===== src/rtl/spi_cmd_rx.sv =====
// rtl/spi_cmd_rx.sv - oversampled SPI slave that assembles {brush,color,x,y} draw commands into a FIFO
// Optional coordinate clamping: define SPI_CMD_CLAMP_EN.
module spi_cmd_rx #(
  parameter int X_W         = 10,
  parameter int Y_W         = 10,
  parameter int COLOR_W     = 3,
  parameter int SYNC_STAGES = 2,
  parameter int FIFO_DEPTH  = 4,
  parameter int X_MAX       = 639,
  parameter int Y_MAX       = 479
) (
  input  logic               clk,
  input  logic               reset,
  input  logic               sck,
  input  logic               sdi,
  input  logic               cs_n,
  output logic               sdo,
  output logic               cmd_valid,
  input  logic               cmd_ready,
  output logic               cmd_brush,
  output logic [COLOR_W-1:0] cmd_color,
  output logic [X_W-1:0]     cmd_x,
  output logic [Y_W-1:0]     cmd_y,
  output logic               frame_err,
  output logic               overflow,
  input  logic               err_clr
);

  localparam int FIELD_W  = 1 + COLOR_W + X_W + Y_W;
  localparam int PKT_BITS = ((FIELD_W + 7) / 8) * 8;
  localparam int BC_W     = $clog2(PKT_BITS + 1);
  localparam int PTR_W    = $clog2(FIFO_DEPTH);
  localparam int CNT_W    = $clog2(FIFO_DEPTH + 1);
  localparam logic [BC_W-1:0]  BC_FULL  = BC_W'(PKT_BITS);
  localparam logic [CNT_W-1:0] CNT_FULL = CNT_W'(FIFO_DEPTH);

  typedef struct packed {
    logic               brush;
    logic [COLOR_W-1:0] color;
    logic [X_W-1:0]     x;
    logic [Y_W-1:0]     y;
  } cmd_t;

  if (SYNC_STAGES < 2) begin : g_chk_sync
    $error("SYNC_STAGES must be at least 2");
  end
  if (FIFO_DEPTH < 2 || (FIFO_DEPTH & (FIFO_DEPTH - 1)) != 0) begin : g_chk_depth
    $error("FIFO_DEPTH must be a power of 2 and at least 2");
  end
  if (X_MAX < 0 || X_MAX >= (1 << X_W) || Y_MAX < 0 || Y_MAX >= (1 << Y_W)) begin : g_chk_max
    $error("X_MAX/Y_MAX must fit their coordinate widths");
  end

  logic [SYNC_STAGES-1:0] r_sck_sync;
  logic [SYNC_STAGES-1:0] r_sdi_sync;
  logic [SYNC_STAGES-1:0] r_cs_sync;
  logic                   r_sck_d;
  logic                   r_cs_d;

  logic w_sck;
  logic w_sdi;
  logic w_cs;
  logic w_sck_rise;
  logic w_cs_rise;
  logic w_cs_fall;

  assign w_sck      = r_sck_sync[SYNC_STAGES-1];
  assign w_sdi      = r_sdi_sync[SYNC_STAGES-1];
  assign w_cs       = r_cs_sync[SYNC_STAGES-1];
  assign w_sck_rise = w_sck & ~r_sck_d;
  assign w_cs_rise  = w_cs & ~r_cs_d;
  assign w_cs_fall  = ~w_cs & r_cs_d;

  always_ff @(posedge clk) begin
    if (reset) begin
      r_sck_sync <= '0;
      r_sdi_sync <= '0;
      r_cs_sync  <= '1;
      r_sck_d    <= 1'b0;
      r_cs_d     <= 1'b1;
    end else begin
      r_sck_sync <= {r_sck_sync[SYNC_STAGES-2:0], sck};
      r_sdi_sync <= {r_sdi_sync[SYNC_STAGES-2:0], sdi};
      r_cs_sync  <= {r_cs_sync[SYNC_STAGES-2:0], cs_n};
      r_sck_d    <= w_sck;
      r_cs_d     <= w_cs;
    end
  end

  logic [BC_W-1:0]     r_bit_cnt;
  logic [PKT_BITS-1:0] r_shift;
  logic                r_frame_err;
  logic                w_done;

  assign w_done = (r_bit_cnt == BC_FULL);

  // A finished packet is handed to the FIFO before any cs_n edge is looked at.
  always_ff @(posedge clk) begin
    if (reset) begin
      r_bit_cnt   <= '0;
      r_shift     <= '0;
      r_frame_err <= 1'b0;
    end else begin
      if (w_done) begin
        r_bit_cnt <= '0;
      end else if (w_cs_rise || w_cs_fall) begin
        r_bit_cnt <= '0;
      end else if (w_sck_rise && !w_cs) begin
        r_shift   <= {r_shift[PKT_BITS-2:0], w_sdi};
        r_bit_cnt <= r_bit_cnt + BC_W'(1);
      end

      if (w_cs_rise && !w_done && r_bit_cnt != '0) begin
        r_frame_err <= 1'b1;
      end else if (err_clr) begin
        r_frame_err <= 1'b0;
      end
    end
  end

  cmd_t w_raw;
  cmd_t w_push_data;

  assign w_raw = cmd_t'(r_shift[PKT_BITS-1 -: FIELD_W]);

`ifdef SPI_CMD_CLAMP_EN
  localparam logic [X_W-1:0] X_LIM = X_W'(X_MAX);
  localparam logic [Y_W-1:0] Y_LIM = Y_W'(Y_MAX);

  always_comb begin
    w_push_data = w_raw;
    if (w_raw.x > X_LIM) w_push_data.x = X_LIM;
    if (w_raw.y > Y_LIM) w_push_data.y = Y_LIM;
  end
`else
  assign w_push_data = w_raw;
`endif

  cmd_t             r_mem [FIFO_DEPTH];
  logic [PTR_W-1:0] r_wr_ptr;
  logic [PTR_W-1:0] r_rd_ptr;
  logic [CNT_W-1:0] r_count;
  logic             r_valid;
  logic             r_sdo;
  logic             r_overflow;
  cmd_t             r_head;

  logic             w_pop;
  logic             w_full;
  logic             w_push;
  logic             w_drop;
  logic [CNT_W-1:0] w_count_next;
  logic [CNT_W-1:0] w_remain;
  logic [PTR_W-1:0] w_rd_next;
  cmd_t             w_head_next;

  assign w_pop        = r_valid && cmd_ready;
  assign w_full       = (r_count == CNT_FULL);
  assign w_push       = w_done && (!w_full || w_pop);
  assign w_drop       = w_done && w_full && !w_pop;
  assign w_remain     = r_count - CNT_W'(w_pop);
  assign w_count_next = w_remain + CNT_W'(w_push);
  assign w_rd_next    = r_rd_ptr + PTR_W'(w_pop);

  // The head register is what the consumer sees; refill it from the queue or
  // straight from the incoming packet when nothing older is waiting.
  always_comb begin
    w_head_next = r_mem[w_rd_next];
    if (w_remain == '0) w_head_next = w_push_data;
  end

  always_ff @(posedge clk) begin
    if (w_push) r_mem[r_wr_ptr] <= w_push_data;
  end

  always_ff @(posedge clk) begin
    if (reset) begin
      r_wr_ptr   <= '0;
      r_rd_ptr   <= '0;
      r_count    <= '0;
      r_valid    <= 1'b0;
      r_sdo      <= 1'b0;
      r_overflow <= 1'b0;
      r_head     <= '0;
    end else begin
      if (w_push) r_wr_ptr <= r_wr_ptr + PTR_W'(1);
      r_rd_ptr <= w_rd_next;
      r_count  <= w_count_next;
      r_valid  <= (w_count_next != '0);
      r_sdo    <= (w_count_next == CNT_FULL);
      if (w_count_next != '0) r_head <= w_head_next;

      if (w_drop) begin
        r_overflow <= 1'b1;
      end else if (err_clr) begin
        r_overflow <= 1'b0;
      end
    end
  end

  assign sdo       = r_sdo;
  assign cmd_valid = r_valid;
  assign cmd_brush = r_head.brush;
  assign cmd_color = r_head.color;
  assign cmd_x     = r_head.x;
  assign cmd_y     = r_head.y;
  assign frame_err = r_frame_err;
  assign overflow  = r_overflow;

endmodule

===== config.mk =====
export PLATFORM = asap7
export DESIGN_NAME = spi_cmd_rx
export DESIGN_NICKNAME = d
export VERILOG_FILES = /design/src/rtl/spi_cmd_rx.sv
export SDC_FILE = /design/constraint.sdc
export NUM_CORES = 1
export LEC_CHECK = 0
export BUFFER_PORTS_ARGS = -buffer_cell BUFx2_ASAP7_75t_R
export CAP_MARGIN = 20
export CORE_MARGIN = 1
export CORE_UTILIZATION = 56
export CORNER = WC
export CTS_BUF_LIST = BUFx16f_ASAP7_75t_R
export CTS_CLUSTER_SIZE = 30
export DETAILED_ROUTE_END_ITERATION = 6
export PLACE_DENSITY = 0.8
export SYNTH_ARGS = -nofsm -noshare
export SYNTH_HDL_FRONTEND = slang
export SYNTH_SLANG_ARGS = --single-unit

===== constraint.sdc =====
# times in ps, capacitances in fF
create_clock -name clk -period 470 [get_ports clk]
set_input_delay 94 -clock clk [delete_from_list [all_inputs] [get_ports clk]]
set_output_delay 94 -clock clk [all_outputs]
set_load 2 [all_outputs]

# --- Word-level counts from Yosys, hierarchy flattened ---
# Memories as Yosys holds them, arrays and structs flattened.
# Cells that the tools add are included.
totals:
  word_cells: 61
  ff_bits: 72
  mem_count: 1
  input_bits: 7
  ram_bits: 96
memory_table:
  columns: ["name", "words", "width", "read_ports", "rd_ports_with_merged_regs", "wr", "line", "source"]
  rows:
  - ["r_mem", 4, 24, 1, 0, 1, "139", "cmd_t r_mem [FIFO_DEPTH];"]
op_classes:
  reduce_logical: 20
  n_eq_ne: 3
  bitwise: 8
  n_addsub: 5
  muxes: 6
op_table:
  columns: ["cell", "n"]
  rows:
  - ["$mux 24", 1]
  - ["$logic_and 1x1->1", 7]
  - ["$eq 3x3->1 const B", 2]
  - ["$add 5x1->5 const B", 1]
  - ["$eq 5x5->1 const B", 1]
  - ["$mux 1", 5]
  - ["$not 1->1", 5]
  - ["$reduce_bool 5->1", 1]
  - ["$logic_not 1->1", 4]
  - ["$reduce_bool 2->1", 2]
  - ["$add 3x1->3", 1]
  - ["$and 1x1->1", 3]
  - ["$logic_not 3->1", 1]
  - ["$reduce_and 3->1", 1]
  - ["$reduce_bool 3->1", 1]
  - ["$reduce_or 3->1", 1]
  - ["$sub 3x1->3", 1]
  - ["$add 2x1->2", 1]
  - ["$add 2x1->2 const B", 1]
  - ["$logic_or 1x1->1", 2]

# --- Logic depth before layout (Yosys ltp) ---
logic_depth:
  ltp_word: 6
  mapped_depth: 9
  depth_no_buf: 5

# --- Worst setup path before layout ---
# Ideal clock, no wire load.
synth_path:
  path_kind: "register -> register"
  from: "register r_bit_cnt[2]"
  to: "register r_shift[21]"
  path_stages_with_launch: 8
  setup_slack_ps: 15.9
  period_less_slack_ps: 454.1
  arrival_ps: 426.8
  required_time_ps: 442.7
  cell_sequence: "DFFHQNx1 > AND3x4 > AND2x2 > OR5x1 > BUFx2 > NAND2x1 > OA211x2 > BUFx3"
synth_via:
  elab_chain_len: 3
synth_lines:
  columns: ["element", "line", "source"]
  rows:
  - ["start: declaration", "90", "logic [BC_W-1:0] r_bit_cnt;"]
  - ["start signal: assignment", "110", "r_bit_cnt <= r_bit_cnt + BC_W'(1);"]
  - ["$eq 5x5->1", "95", "assign w_done = (r_bit_cnt == BC_FULL);"]
  - ["$not 1->1 (no source line)", null, null]
  - ["$reduce_and 3->1 (no source line)", null, null]
  - ["end signal: assignment", "109", "r_shift <= {r_shift[PKT_BITS-2:0], w_sdi};"]
  - ["end: declaration", "91", "logic [PKT_BITS-1:0] r_shift;"]
# Every way passes these cells.
# A chain may end at the register's enable or synchronous reset.

# --- Worst setup path in the final report ---
layout_path:
  from: "register r_bit_cnt[4]"
  to: "register r_head (netlist bit cmd_y[9])"
layout_via:
  elab_chain_len: 4
layout_lines:
  columns: ["element", "line", "source"]
  rows:
  - ["$eq 5x5->1", "95", null]
  - ["$logic_and 1x1->1", "159", "assign w_push = w_done && (!w_full || w_pop);"]
  - ["$add 3x1->3", "162", "assign w_count_next = w_remain + CNT_W'(w_push);"]
  - ["$reduce_bool 3->1", "191", "if (w_count_next != '0) r_head <= w_head_next;"]
  - ["end signal: assignment", "191", null]
  - ["end: declaration", "146", "cmd_t r_head;"]
# Every way passes these cells.

==> results.md <==
* Cts repair resizes at 0
* Reg2Reg Setup Slack at 21 ps
* Global-route wire length before repair at 3980 microns
* Grt total ovfl at 0
* Die area at 306.0 sq um
* Crit path launch type: flop
* Netlist cell types at 34
* WHS at 41.19 ps
* Async SR Flop Fraction at 0%
* CP Class: flop to flop
* Max cap viols at 0
* Min Tclk post-route at 448.9 ps
* Share of cells above drive strength 1 at 42.86%
* Routed WL at 2473 microns
* Via count at 8755
* Final setup violating endpoints at 0
* CP arrival at 521 ps
* Htree depth at 4
* Clk buf depth at 2
* Avg Synthesized Cell Area at 0.1334 sq um
* Worst-path clk slew at 20 ps
* Slew Viols, Final at 0
* Critical R2R Launch: r_bit_cnt[4]
* CP Capture Point: cmd_y[9]
* Ant. Diodes at 0
* Worst-Margin Slew at 131.6 ps
* Row cnt at 57
* DRT antenna net count at 0
* Period Utilization, post-route at 95.52%
* Core area at 237.7 sq um
* Synth Register Bits at 168
* Run status: finished, final reports clean
* Total GRT Usage at 10.01%
* Avg WL per Cell at 2.246 microns
* Leakage at 2141 nW
* Final hold vios at 0
* CTS tree: built
* Clock sink count at 168
* Critical path origin: r_bit_cnt[4]
* Area of the mapped netlist at 134.4 sq um
* RSZ-0062 raised after global routing: false
* Crit path cell chain: NOR2x1 > NAND2x1 > AO32x2 > BUFx6f > OAI21x1 > OA211x2
* Fill cell count at 1099
* Gpl congestion at 0.5726
* Initial core utilization at 56.56%
* Placed wire-length estimate at 1614 microns
* Worst hold path type: input port to flop
* Worst r2r path cells at 6
* Worst skew pair latency at 86 ps
* CP Max Fanout at 19
* Vias in the first global route at 7855
* Setup TNS at 0 ps
* Clk_skew at 10.36 ps
* Crit-path max cell delay at 98 ps
* TritonRoute pass-1 iters at 4
* Slowest CP cell: DFFHQNx1
* Maximum clock rate at 2228 MHz
* Synth Flop Type: DFFHQNx1
* Crit path capture type: flop
* Via density at 7.952
* DRC violations left at 0
* Postcts setup bufs at 0
* Die width at 17.49 microns
* Syn-to-layout area delta at 5.423%
* Share of the yosys chip area belonging to registers at 36.44%
* Worst r2r dst: cmd_y[9]
* Max IR drop VDD at 6.397 mV
* Synthesized instance count at 1008
* Pwr dens at 7872 nW/um^2
* Synth Warn # at 1
* Clock root buffer: BUFx16f
* Hold-fix buffers, CTS at 0
* Slew margin rel. at 58.88%
* Iter 0 DRT Violations at 209
* Syn_nets at 1015
* CTS Buf Count at 17
* Critical path required time at 542 ps
* Die Ht at 17.49 microns
* IO Count at 35
* I/O Buffers at 34
* Final #Nets at 981
* Largest net degree at the start of global routing at 49
==> layout make-up <==
cell class                      count  area (sq um)  share of cell area, %
Sequential cell                   168         49.02                  34.59
Inverter                           67         3.018                  2.130
Timing Repair Buffer               80         7.290                  5.144
Clock buffer                       21         6.736                  4.753
Clock inverter                     11         1.137                 0.8025
Tap cell                          114         3.324                  2.346
Multi-Input combinational cell    640         71.19                  50.24
==> metal layers <==
layer / routed length, microns / track usage [%] / vias to the layer above
M1: - / - / 3410
M3: 1237 / 20.62 / 478
M4: 258 / 2.640 / 31
M2: 947 / 23.74 / 4836
M7: 0 / 0.03748 / -
M5: 29 / 1.506 / 0
M6: 0 / 0 / 0
==> flip-flops by register name, indices dropped and copies added (netlist names) <==
register    cells
r_rd_ptr        2
r_count         3
cmd_y          10
r_sck_sync      2
cmd_valid       1
cmd_x          10
r_cs_d          1
frame_err       1
cmd_brush       1
r_cs_sync       2
cmd_color       3
overflow        1
r_wr_ptr        2
r_mem          96
r_sdi_sync      2
r_bit_cnt       5
r_shift        24
sdo             1
r_sck_d         1
==> cells in the final DEF (no fill, tap or decap), types with 2 or more instances in the layout <==
cell type / netlist / routed
XNOR2x2: 6 / 6
AOI22x1: 23 / 23
OR3x1: 4 / 4
BUFx6f: 8 / 15
INVx2: 2 / 8
BUFx5: 0 / 5
XOR2x2: 4 / 4
BUFx2: 61 / 50
NOR2x1: 8 / 8
AO211x2: 2 / 2
OR2x2: 3 / 3
INVx6: 0 / 3
AOI21x1: 47 / 47
AND4x1: 3 / 3
OR5x1: 2 / 2
BUFx16f: 0 / 21
INVx1: 65 / 63
NOR3x1: 2 / 2
OA211x2: 77 / 77
AND3x1: 57 / 57
OR4x1: 4 / 4
OA21x2: 103 / 103
BUFx3: 61 / 10
DFFHQNx1: 168 / 167
AO21x1: 3 / 3
OA222x2: 23 / 23
AND2x2: 61 / 61
AO31x2: 24 / 24
NAND2x1: 127 / 127
OAI21x1: 50 / 50
==> stage by stage <==
stage	cells	worst slack (ps)	util [%]	instance area (sq um)	power (mW)
after global placement	1069	26.95	56.31	133.8	0.7267
after global routing	1101	3.705	59.62	141.7	1.144
final	1101	21.08	59.62	141.7	1.116
after detailed placement	1069	23.69	56.31	133.8	0.7300
after floorplan	1008	15.89	-	134.4	0.7235
after CTS	1101	26.23	59.62	141.7	1.117
==> worst min path at each step <==
stage            startpoint            end  slack, ps  depth (start not counted)
3_5_place_dp   r_cs_sync[0]   r_cs_sync[1]         69                          1
2_1_floorplan  r_cs_sync[0]   r_cs_sync[1]         67                          1
3_3_place_gp   r_cs_sync[0]   r_cs_sync[1]         68                          1
6_report                sck  r_sck_sync[0]         41                          2
5_1_grt                 sdi  r_sdi_sync[0]         38                          2
4_1_cts                 sck  r_sck_sync[0]         40                          2
==> critical path: cells and delay by family (launching register included) <==
kind                   cells  cell delay, ps
and+or+nand+nor            2             108
DFF                        1              98
buffers and inverters      1              58
AOI/OAI and AO/OA          3             165
==> cells in the mapped netlist, types with 23 or more instances <==
library cell  number  area share, %
OA21x2           103            7.8
AOI21x1           47            4.1
BUFx2             61            3.3
OAI21x1           50            4.3
AOI22x1           23            2.5
DFFHQNx1         168             36
OA211x2           77            6.7
AND2x2            61            4.0
NAND2x1          127            8.3
BUFx3             61            4.0
AND3x1            57            3.7
OA222x2           23            3.0
AO31x2            24            4.2
INVx1             65            2.1
==> logic make-up (layout without fill, tap and decap cells) <==
kind of cell / count (synthesis) / after routing / synth area share, %
buffers and inverters: 200 / 179 / 10.61
XOR/XNOR: 10 / 10 / 1.193
AO/OA/AOI/OAI: 356 / 356 / 33.49
AND/OR/NAND/NOR: 274 / 274 / 18.26
flip-flops: 168 / 168 / 36.44
==> power breakdown <==
group | total [mW] | internal, mW | switching [mW]
Combinational | 0.345 | 0.162 | 0.181
Sequential | 0.377 | 0.366 | 0.0110
Clock | 0.394 | 0.247 | 0.147
Power figures use the tool's default switching activity.
